File: src/rtl/uart_pkg.sv
// Shared UART definitions: frame FSM states and default build parameters.
// The matching receiver imports this package as well.
package uart_pkg;

  localparam int unsigned FREQ_CLK_DFLT  = 100_000_000;
  localparam int unsigned DATA_WDTH_DFLT = 8;

  typedef enum logic [1:0] {
    IDLE  = 2'd0,
    START = 2'd1,
    DATA  = 2'd2,
    STOP  = 2'd3
  } uart_state_e;

endpackage

File: src/rtl/uart_baud_cnt.sv
// Bit-period counter: counts 0..period_i-1 while enabled and strobes tick_o
// on the last count, restarting from 0 so each bit is exact with no drift.
module uart_baud_cnt (
  input  logic        clk,
  input  logic        rst,
  input  logic        en_i,
  input  logic [31:0] period_i,
  output logic        tick_o
);

  logic [31:0] cnt_q, cnt_d;

  always_comb begin
    tick_o = en_i && (cnt_q == period_i - 32'd1);
    cnt_d  = cnt_q + 32'd1;
    if (!en_i || tick_o) cnt_d = '0;
  end

  always_ff @(posedge clk) begin
    if (rst) cnt_q <= '0;
    else     cnt_q <= cnt_d;
  end

endmodule

File: src/rtl/uart_tx.sv
// UART transmitter: 8N1-style frame (start, DATA_WDTH bits LSB first, stop)
// with the bit period derived once per frame from the requested baud rate.
//
//   state | meaning
//   IDLE  | line high, counters held at 0, ready when baud rate is usable
//   START | line low for one bit period
//   DATA  | shift out latched bits LSB first, one bit period each
//   STOP  | line high for one bit period, then DONEo pulses in IDLE
module uart_tx
  import uart_pkg::*;
#(
  parameter int unsigned FREQ_CLK  = FREQ_CLK_DFLT,
  parameter int unsigned DATA_WDTH = DATA_WDTH_DFLT
) (
  input  logic                 CLKip,
  input  logic                 RSTi,
  input  logic                 VALIDi,
  input  logic [DATA_WDTH-1:0] DATAi,
  input  logic [31:0]          BAUD_RATEi,
  output logic                 READYo,
  output logic                 DONEo,
  output logic                 TXo
);

  localparam int IDX_W = $clog2(DATA_WDTH + 1);

  uart_state_e          state_q, state_d;
  logic [DATA_WDTH-1:0] data_q, data_d;
  logic [31:0]          period_q, period_d, period_calc;
  logic [IDX_W-1:0]     idx_q, idx_d;
  logic                 tx_q, tx_d;
  logic                 done_q, done_d;
  logic                 tick;
  logic                 accept;

  // Guard the zero divisor so the ready qualifier never sees an undefined quotient.
  always_comb begin
    period_calc = (BAUD_RATEi == '0) ? '0 : 32'(FREQ_CLK) / BAUD_RATEi;
    READYo      = (state_q == IDLE) && (BAUD_RATEi != '0) && (period_calc >= 32'd2);
    accept      = VALIDi && READYo;
  end

  uart_baud_cnt u_baud_cnt (
    .clk      (CLKip),
    .rst      (RSTi),
    .en_i     (state_q != IDLE),
    .period_i (period_q),
    .tick_o   (tick)
  );

  always_comb begin
    state_d  = state_q;
    data_d   = data_q;
    period_d = period_q;
    idx_d    = idx_q;
    done_d   = 1'b0;
    case (state_q)
      IDLE: begin
        idx_d = '0;
        if (accept) begin
          state_d  = START;
          data_d   = DATAi;
          period_d = period_calc;
        end
      end
      START: begin
        if (tick) begin
          state_d = DATA;
          idx_d   = '0;
        end
      end
      DATA: begin
        if (tick) begin
          if (idx_q == IDX_W'(DATA_WDTH - 1)) begin
            state_d = STOP;
          end else begin
            idx_d  = idx_q + IDX_W'(1);
            data_d = data_q >> 1;
          end
        end
      end
      STOP: begin
        if (tick) begin
          state_d = IDLE;
          done_d  = 1'b1;
        end
      end
      default: state_d = IDLE;
    endcase

    // Line level follows the state being entered so TXo is a clean flop output.
    case (state_d)
      START:   tx_d = 1'b0;
      DATA:    tx_d = data_d[0];
      default: tx_d = 1'b1;
    endcase
  end

  always_ff @(posedge CLKip) begin
    if (RSTi) begin
      state_q  <= IDLE;
      data_q   <= '0;
      period_q <= '0;
      idx_q    <= '0;
      tx_q     <= 1'b1;
      done_q   <= 1'b0;
    end else begin
      state_q  <= state_d;
      data_q   <= data_d;
      period_q <= period_d;
      idx_q    <= idx_d;
      tx_q     <= tx_d;
      done_q   <= done_d;
    end
  end

  assign TXo   = tx_q;
  assign DONEo = done_q;

endmodule

File: config.mk
export PLATFORM = ihp-sg13g2
export DESIGN_NAME = uart_tx
export DESIGN_NICKNAME = d
export VERILOG_FILES = /design/src/rtl/uart_pkg.sv /design/src/rtl/uart_baud_cnt.sv /design/src/rtl/uart_tx.sv
export SDC_FILE = /design/constraint.sdc
export NUM_CORES = 1
export LEC_CHECK = 0
export BUFFER_PORTS_ARGS = -buffer_cell sg13g2_buf_2
export CORE_MARGIN = 20
export CORE_UTILIZATION = 45
export CTS_CLUSTER_DIAMETER = 120
export DETAILED_ROUTE_END_ITERATION = 8
export GPL_TIMING_DRIVEN = 0
export PLACE_DENSITY = 0.7
export SLEW_MARGIN = 20
export SYNTH_ARGS = -nofsm -noshare
export SYNTH_HDL_FRONTEND = slang
export SYNTH_SLANG_ARGS = --single-unit
File: constraint.sdc
create_clock -name CLKip -period 39.5 [get_ports CLKip]
set_input_delay 0 -clock CLKip [delete_from_list [all_inputs] [get_ports CLKip]]
set_output_delay 0 -clock CLKip [all_outputs]
set_load 0.01 [all_outputs]
==> flow_metrics.tcl, run 1 <==
set metrics [dict create \
    status "complete, but fails checks" \
    failed_checks "fanout limit" \
    die-width_um 459 \
    cap_violations 0 \
    start_util 0.454 \
    clkSinkCount 75 \
    gp_congestion 0.498 \
    final_common_cell "o21ai_1" \
    tightest_slew_ps 602 \
    io_buffers 20 \
    power.density_mw_per_mm2 5.10 \
    yosysWarnings 1 \
    yosysSeqAreaShare 0.0465 \
    hold-path-cell-count 3 \
    fmax_mhz 26.8 \
    critical_path.slowest_cell "a221oi_1" \
    die_y_um 459 \
    worstPathRequired_ps 39580 \
    nFillCells 11000 \
    crit_start "BAUD_RATEi[13]" \
    yosysTopAreaCellShare 0.100 \
    power_mw 0.428 \
    hold_viol_final 0 \
    cts.reportedPaths.clkPinSlew_ps 20 \
    seq_area_mm2 0.00367 \
    hpwl_mm 194 \
    cp_common_cell "buf_8" \
    reg2reg_to "data_q[6]" \
    grt_pass1_vias 46400 \
    cts-buffers-inserted 17 \
    worstSetupPathType "in2reg" \
    dp_slack_ps 416 \
    cp-end-kind "flip-flop" \
    setup_viol 0 \
    use_metal3 0.228 \
    synth.area.top_cells "xnor2_1 (10%), buf_8 (8.2%), o21ai_1 (8.0%), buf_16 (6.5%), a21oi_1 (6.2%)" \
    area_growth_pct 6.07 \
    power_leakage_nw 6170 \
    cp_max_fo 8 \
    period_share 0.944 \
    multi_input_area_mm2 0.0565 \
    metal4_usage 0.00637 \
    hold_class "in2reg" \
    grt_antenna_before_repair 2 \
    top_usage_layer "Metal2" \
    routed_wl_mm 228 \
    rows 110 \
    antennaDiodeCount 0 \
    reg2reg_from "period_q[1]" \
    synth_area_mm2 0.0791 \
    grt_overflow_total 0 \
    place_area_mm2 0.0828 \
    use_metal2 0.310 \
    r2r_slack_ps 33920 \
    setup_ws_ps 2210 \
    num_io_pins 46 \
    fp.dieArea_mm2 0.211 \
    arrival_ps 37370 \
    synth_ff_type "dfrbpq_1" \
    drv_slew 0 \
    slew_headroom 0.760 \
    finClkSkew_ps 11.4 \
    viasPerCell 6.92 \
    drcViolationCount 0 \
    cts_tree "done" \
    irDropWorstVdd_mv 0.209 \
    grt_max_degree 17 \
    firstDrtPassIters 5 \
    layout.nets 7304 \
    period_minus_slack_ps 37290 \
    vias 50300 \
    clockBufferDepth 2 \
    grt_use_total 0.135 \
    worstSkewPairLatency_ps 220 \
    grt_pass1_wl_mm 338 \
    crit_end "period_q[0]" \
    synth_top_area_cell "xnor2_1" \
    layout-drive-gt1-share 0.163 \
    ys_ff_latch 75 \
    netlist_instances 6713 \
    syn_avg_cell_area_um2 11.8 \
    ys_types 50 \
    core_mm2 0.174 \
    final_cell_mix "o21ai_1 (701), nor2_1 (659), nand2_1 (641), buf_1 (635), xnor2_1 (546)" \
    design_area_mm2 0.0839 \
    h-tree-depth 4 \
    drtIter0Drc 3993 \
    postRouteAntennaNets 0 \
    wl_per_cell_um 31.4 \
    n_tap_cell 0 \
    cts-root-buf "buf_16" \
    drv_fanout 1 \
    slowest_delay_ps 300 \
    worstSetupStartpointType "input port" \
    r2r_cells 37 \
]
how the worst min path moves through the flow:
stage                   from        end
finish              DATAi[1]  data_q[1]
global route        DATAi[1]  data_q[1]
CTS                 DATAi[1]  data_q[1]
detailed placement      RSTi   idx_q[3]
global placement        RSTi   idx_q[3]
floorplan           DATAi[7]  data_q[7]
cells in the mapped netlist, types with 59 or more instances:
cell type  count
nand3_1      281
buf_4        218
nor3_1       202
nor2_1       660
a21o_1       194
dfrbpq_1      75
buf_2        133
buf_16       114
a22oi_1      156
a21oi_1      540
or2_1         94
a221oi_1     185
nand2_1      642
xor2_1        73
or3_1         59
buf_1        228
o21ai_1      701
and2_1       166
a21oi_2       79
nand2b_1     106
xnor2_1      546
buf_8        276
inv_1        196
mux2_1        97
and3_1        86
nand4_1      100
nor4_1        64
flip-flops by register name (all words and copies together) (netlist names):
signal and flops:
u_baud_cnt.cnt_q 32, state_q 2, period_q 27, TXo 1, data_q 8, DONEo 1, idx_q 4
stage by stage:
step	TNS [ps]	hold slack, ps	std cells	utilization
6_report	0	24.9	7264	0.482
5_1_grt	-5.59	32.0	7264	0.482
4_1_cts	0	15.5	7243	0.480
3_5_place_dp	0	182	7215	0.475
3_3_place_gp	0	178	6807	0.458
2_1_floorplan	0	106	6787	-
per-layer routing:
layer	up-vias	wire, um
Metal1	24000	-
Metal2	23500	102000
Metal3	2632	106000
Metal4	99	18100
Metal5	-	1900
area by class of cell:
class | instances | area share
multi-input cells | 5452 | 0.673
inverters | 215 | 0.0149
clock buffers | 17 | 0.00919
flip-flops and latches | 75 | 0.0438
plain buffers | 970 | 0.211
repair buffers | 455 | 0.0411
clock inverters | 5 | 0.000324
tie cells | 75 | 0.00649
worst max-delay path: cells and delay by family:
family	cells	cell delay, ps
buffers and inverters	120	16060
muxes	2	500
and+or+nand+nor	60	7950
xor gates and xnor gates	7	990
AOI/OAI and AO/OA	90	11740
cell families (layout without fill, tap and decap cells):
family | count (synthesis) | in the layout | synth area share
simple gates | 2837 | 2837 | 0.325
compound gates | 1886 | 1886 | 0.249
buf+inv | 1185 | 1662 | 0.240
xor+xnor | 619 | 619 | 0.114
mux | 110 | 110 | 0.0255
flops | 75 | 75 | 0.0465
other cells | 1 | 75 | 0.0000918
timing repair:
action | 4_1_cts | 5_1_grt
hold endpoints to repair | 7 | 0
setup endpoints to repair | 0 | 38
setup buffers | 0 | 21
hold buffers | 6 | 0
gates resized for setup | 0 | 19
power by group:
group	switching, mW	internal, mW	total (mW)
sequential	0.0000252	0.103	0.103
combinational	0.129	0.102	0.232
clock	0.0257	0.0623	0.0929
(Power assumes the default switching activity.)
==> inputs of run 2 (changes only) <==
--- a/config.mk
+++ b/config.mk
@@ -15,4 +15,5 @@
 export SLEW_MARGIN = 20
 export SYNTH_ARGS = -nofsm -noshare
 export SYNTH_HDL_FRONTEND = slang
+export SYNTH_HIERARCHICAL = 1
 export SYNTH_SLANG_ARGS = --single-unit
==> run 2 against run 1 <==
Net effect:
- the run still ends with fanout limit unresolved
- critical endpoint unchanged
- worst setup slack worse by 260 ps
- largest cell class unchanged
- first-iteration DRC count up 14%
- flip-flop and latch count unchanged
- synthesized cell count down 1.8%
- fmax down 0.69%
- critical path type unchanged
- final cell count down 1.8%
==> flow_metrics.tcl, run 2 <==
set metrics [dict create \
    holdWs_ps 14.8 \
    core_mm2 0.156 \
    finClkSkew_ps 13.2 \
    fin_util 0.485 \
    drv_fanout 1 \
    worstSetupPathType "in2reg" \
    layout.nets 7170 \
    ys_types 48 \
    worstPathRequired_ps 39590 \
    drv_slew 0 \
    period_minus_slack_ps 37540 \
    final_common_cell "nand2_1" \
    die_y_um 437 \
    multi_input_area_mm2 0.0553 \
    tightest_slew_ps 600 \
    hold_viol_final 0 \
    top_regs "u_baud_cnt/cnt_q (32), period_q (27), data_q (8)" \
    wl_metal3_mm 98.5 \
    grt_overflow_total 0 \
    arrival_ps 37640 \
    synth.most_common_cell "nand2_1" \
    clkSinkCount 75 \
    synth_common_cells "nand2_1 (699), o21ai_1 (660), nor2_1 (636)" \
    hpwl_mm 186 \
    worstSetupStartpointType "input port" \
    num_io_pins 46 \
    yosysSeqAreaShare 0.0518 \
    io_buffers 21 \
    cp_num_buf_inv 120 \
    setup_viol 0 \
    firstDrtPassIters 5 \
    antennaDiodeCount 0 \
    synth.area.top_cells "xnor2_1 (12%), o21ai_1 (8.4%), a21oi_1 (7.3%), nand2_1 (7.1%), nor2_1 (6.5%)" \
    start_util 0.455 \
    seq_area_mm2 0.00367 \
    synth_top_area_cell "xnor2_1" \
    failed_checks "fanout limit" \
    h-tree-depth 4 \
    cap_violations 0 \
    status "complete, but fails checks" \
    ys_ff_latch 75 \
    routedLengthmetal2_mm 94.7 \
    yosysWarnings 4 \
    area_growth_pct 6.57 \
    cts_tree "done" \
    grt_max_degree 17 \
    synth_area_mm2 0.0710 \
    drcViolationCount 0 \
    irDropWorstVdd_mv 0.518 \
    slew_headroom 0.761 \
    cts-root-buf "buf_16" \
    die-width_um 437 \
    viasPerCell 7.07 \
    largest_register_ffs 32 \
    n_tap_cell 0 \
    nFillCells 10000 \
    grt_pass1_wl_mm 325 \
    synth_ff_type "dfrbpq_1" \
    drtIter0Drc 4559 \
    power.density_mw_per_mm2 4.76 \
    power_leakage_nw 5330 \
    syn_avg_cell_area_um2 10.8 \
    vias 50400 \
    cp_common_cell "buf_1" \
    cts-buffers-inserted 17 \
    rsz0062_at_grt "no" \
    grt_antenna_before_repair 0 \
    crit_family "buffers and inverters" \
    wl_per_cell_um 30.5 \
    wl_metal4_mm 20.8 \
    cp-end-kind "flip-flop" \
    slowest_delay_ps 320 \
    grt_pass1_vias 46300 \
    period_share 0.950 \
    regMostFlops "u_baud_cnt/cnt_q" \
    rows 104 \
    worstSkewPairLatency_ps 220 \
    clockBufferDepth 2 \
    critical_path.slowest_cell "a221oi_1" \
    cp_max_fo 8 \
    postRouteAntennaNets 0 \
    hold_class "in2reg" \
    gp_congestion 0.539 \
    netlist_instances 6593 \
    fin_tns_setup_ps 0 \
    fp.dieArea_mm2 0.191 \
    fmax_mhz 26.6 \
    final_cell_mix "nand2_1 (699), buf_1 (696), o21ai_1 (660), nor2_1 (635), xnor2_1 (570)" \
    yosysTopAreaCellShare 0.117 \
    cts.reportedPaths.clkPinSlew_ps 20 \
    layout-drive-gt1-share 0.115 \
    routed_wl_mm 218 \
    grt_use_total 0.142 \
]
-- run 2: cell count changes in the layout (fill, tap and decap cells not counted), sizes merged, moves of 10 or more --
cell	previous run	this run
buf	1435	1355
nor2	710	653
o21ai	701	660
mux2	110	75
and3	106	73
xor2	73	102
a221oi	185	209
xnor2	546	570
nand2	692	710
nand3b	33	51
tielo	0	13
nand2b	113	101
nor4	87	97
-- run 2: where the power goes --
group,internal (mW),switching [mW],total (mW)
registers,0.103,0.0000542,0.103
logic,0.0620,0.101,0.164
clock network,0.0623,0.0263,0.0929
total,0.227,0.128,0.360
-- run 2: worst min-delay path, stage by stage --
cell	delay (ps)
buf_2	60
a22oi_1	70
a21oi_1	60
-- run 2: metrics by stage --
stage / worst slack [ps] / instances / power [mW] / cell area, um2
finish: 1960 / 7130 / 0.360 / 75600
global route: 21.2 / 7130 / 0.372 / 75600
CTS: 1610 / 7121 / 0.352 / 75500
detailed placement: 1490 / 7095 / 0.262 / 74700
global placement: 8420 / 6699 / 0.249 / 71800
floorplan: 14010 / 6678 / 0.218 / 71600
-- run 2: cells by family after synthesis --
group	Yosys count	share of synthesized area
AOI/OAI and AO/OA	1865	0.274
xor gates and xnor gates	672	0.137
buffers and inverters	1123	0.169
DFF	75	0.0518
muxes	76	0.0198
other	3	0.000307
and+or+nand+nor	2779	0.348
-- run 2: cell type report --
| cell class | instances | area share |
|---|---|---|
| Buffer | 912 | 0.143 |
| Inverter | 211 | 0.0156 |
| Sequential cell | 75 | 0.0486 |
| Timing Repair Buffer | 430 | 0.0426 |
| Tie cell | 88 | 0.00844 |
| Clock buffer | 17 | 0.0102 |
| Clock inverter | 5 | 0.000360 |
| Multi-Input combinational cell | 5392 | 0.732 |
-- run 2: repair_timing --
item | CTS | global route
hold endpoints to repair | 4 | 0
endpoints found under the setup margin | 0 | 32
resized for setup | 0 | 9
hold buffers | 4 | 0
setup buffers | 0 | 9
-- run 2: path summary, 6_finish.rpt --
path	startpoint	to	slack, ps	cells past startpoint
worst max register to register	period_q[3]	data_q[2]	36530	17
worst min register to register	idx_q[3]	idx_q[3]	290	2
worst max-delay path	BAUD_RATEi[19]	period_q[0]	1960	276
worst min-delay path	DATAi[6]	data_q[6]	10	3
-- run 2: layer usage --
metal | up-vias | GRT usage | part of all wire
Metal4 | 174 | 0.0125 | 0.096
Metal1 | 23700 | - | -
Metal3 | 3111 | 0.234 | 0.45
Metal2 | 23500 | 0.324 | 0.44
Metal5 | - | 0.00709 | 0.017
==> inputs of run 3 (changes only) <==
--- a/config.mk
+++ b/config.mk
@@ -6,6 +6,7 @@
 export NUM_CORES = 1
 export LEC_CHECK = 0
 export BUFFER_PORTS_ARGS = -buffer_cell sg13g2_buf_2
+export CORE_ASPECT_RATIO = 0.75
 export CORE_MARGIN = 20
 export CORE_UTILIZATION = 45
 export CTS_CLUSTER_DIAMETER = 120
==> run 3 against run 2 <==
Net effect:
- the run still ends with fanout limit unresolved
- sequential power about the same
- global-route usage rose by 0.23 points
- worst hold slack gained 7.5 ps
- fmax decreased by 0.21%
- register-to-register slack barely moved
- via count shrank 1.3%
- core utilization hardly changed
- largest power group unchanged
- non-clock buffer count up 3
==> flow_metrics.tcl, run 3 (synthesis gave the netlist of run 2 again) <==
set metrics [dict create \
    hold_class "in2reg" \
    antennaDiodeCount 0 \
    cp_max_fo 8 \
    top_regs "u_baud_cnt/cnt_q (32), period_q (27), data_q (8)" \
    metal4_usage 0.00598 \
    grt_use_total 0.144 \
    use_metal2 0.287 \
    top_usage_layer "Metal2" \
    grt_overflow_total 0 \
    area_growth_pct 6.58 \
    setup_viol 0 \
    die_y_um 384 \
    num_io_pins 46 \
    hpwl_mm 192 \
    arrival_ps 37710 \
    slew_headroom 0.775 \
    worstSetupStartpointType "input port" \
    core_mm2 0.156 \
    drv_slew 0 \
    postRouteAntennaNets 0 \
    holdWs_ps 22.3 \
    clkSinkCount 75 \
    drv_fanout 1 \
    layout-drive-gt1-share 0.116 \
    h-tree-depth 4 \
    period_share 0.952 \
    largest_register_ffs 32 \
    status "complete, but fails checks" \
    final_common_cell "buf_1" \
    grt_pass1_vias 47100 \
    cp-end-kind "flip-flop" \
    fmax_mhz 26.6 \
    seq_area_mm2 0.00367 \
    io_buffers 21 \
    start_util 0.455 \
    irDropWorstVdd_mv 0.580 \
    cts-root-buf "buf_16" \
    viasPerCell 6.98 \
    drcViolationCount 0 \
    period_minus_slack_ps 37620 \
    final_cell_mix "buf_1 (700), nand2_1 (699), o21ai_1 (660), nor2_1 (635), xnor2_1 (570)" \
    drtIter0Drc 3797 \
    slowest_delay_ps 350 \
    regMostFlops "u_baud_cnt/cnt_q" \
    cts_tree "done" \
    nFillCells 9987 \
    wl_per_cell_um 31.4 \
    failed_checks "fanout limit" \
    vias 49800 \
    gp_congestion 0.541 \
    rsz0062_at_grt "no" \
    tightest_slew_ps 565 \
    hold_viol_final 0 \
    cts.reportedPaths.clkPinSlew_ps 20 \
    use_metal3 0.276 \
    die-width_um 499 \
    rows 90 \
    cp_common_cell "buf_4" \
    clockBufferDepth 2 \
    worstSkewPairLatency_ps 220 \
    grt_max_degree 17 \
    power_leakage_nw 5330 \
    worstPathRequired_ps 39590 \
    finClkSkew_ps 7.15 \
    layout.nets 7173 \
    cp_num_buf_inv 111 \
    routed_wl_mm 224 \
    power.density_mw_per_mm2 4.79 \
    multi_input_area_mm2 0.0553 \
    critical_path.slowest_cell "a221oi_1" \
    cts-buffers-inserted 17 \
    crit_family "buffers and inverters" \
    grt_pass1_wl_mm 333 \
    worstSetupPathType "in2reg" \
    grt_antenna_before_repair 0 \
    firstDrtPassIters 5 \
    fp.dieArea_mm2 0.191 \
    n_tap_cell 0 \
    fin_tns_setup_ps 0 \
    cap_violations 0 \
]
==> run 3: cell types whose count changed in the layout (fill, tap and decap cells not counted), sizes merged <==
cell,previous run,this run
buf,1355,1361
dlygate4sd3,4,1
==> run 3: stage by stage <==
| stage | power, mW | setup slack (ps) | instance area [um2] | util | std cells |
|---|---|---|---|---|---|
| floorplan | 0.218 | 14010 | 71600 | - | 6678 |
| global placement | 0.250 | 8130 | 71800 | 0.460 | 6699 |
| detailed placement | 0.263 | 2150 | 74700 | 0.479 | 7095 |
| CTS | 0.353 | 2250 | 75500 | 0.484 | 7118 |
| global route | 0.373 | 23.7 | 75700 | 0.485 | 7133 |
| finish | 0.362 | 1880 | 75700 | 0.485 | 7133 |
==> run 3: final cells by class <==
type / count / share of cell area
buffer: 912 / 0.143
clock buffer: 17 / 0.0102
clock inverter: 5 / 0.000360
inverter: 211 / 0.0156
multi-input combinational: 5392 / 0.732
sequential: 75 / 0.0486
tie: 88 / 0.00844
timing repair buffer: 433 / 0.0427
==> run 3: layer usage <==
| metal | up-vias | wire, um | share of wire |
|---|---|---|---|
| Metal1 | 23700 | - | - |
| Metal2 | 23300 | 88700 | 0.40 |
| Metal3 | 2657 | 116000 | 0.52 |
| Metal4 | 197 | 15100 | 0.067 |
| Metal5 | - | 4470 | 0.020 |
==> run 3: final timing paths <==
check,end,cells past startpoint,startpoint,slack (ps)
setup / recovery,period_q[0],271,BAUD_RATEi[10],1880
hold reg to reg,idx_q[3],2,idx_q[3],290
hold / removal,data_q[3],3,DATAi[3],20
setup reg to reg,data_q[6],17,period_q[3],36530
==> run 3: timing repair <==
item | 4_1_cts | 5_1_grt
gates resized for setup | 0 | 10
hold endpoints to repair | 1 | 0
hold buffers | 1 | 0
setup buffers | 0 | 15
setup endpoints to repair | 0 | 36
==> run 3: worst min-delay path, cell delays in order <==
cell and delay, ps:
buf_2 60, a22oi_1 70, a21oi_1 60
==> run 3: power breakdown <==
group | internal, mW | switching (mW) | total, mW
combinational | 0.0619 | 0.104 | 0.167
clock | 0.0623 | 0.0258 | 0.0925
sequential | 0.103 | 0.0000576 | 0.103
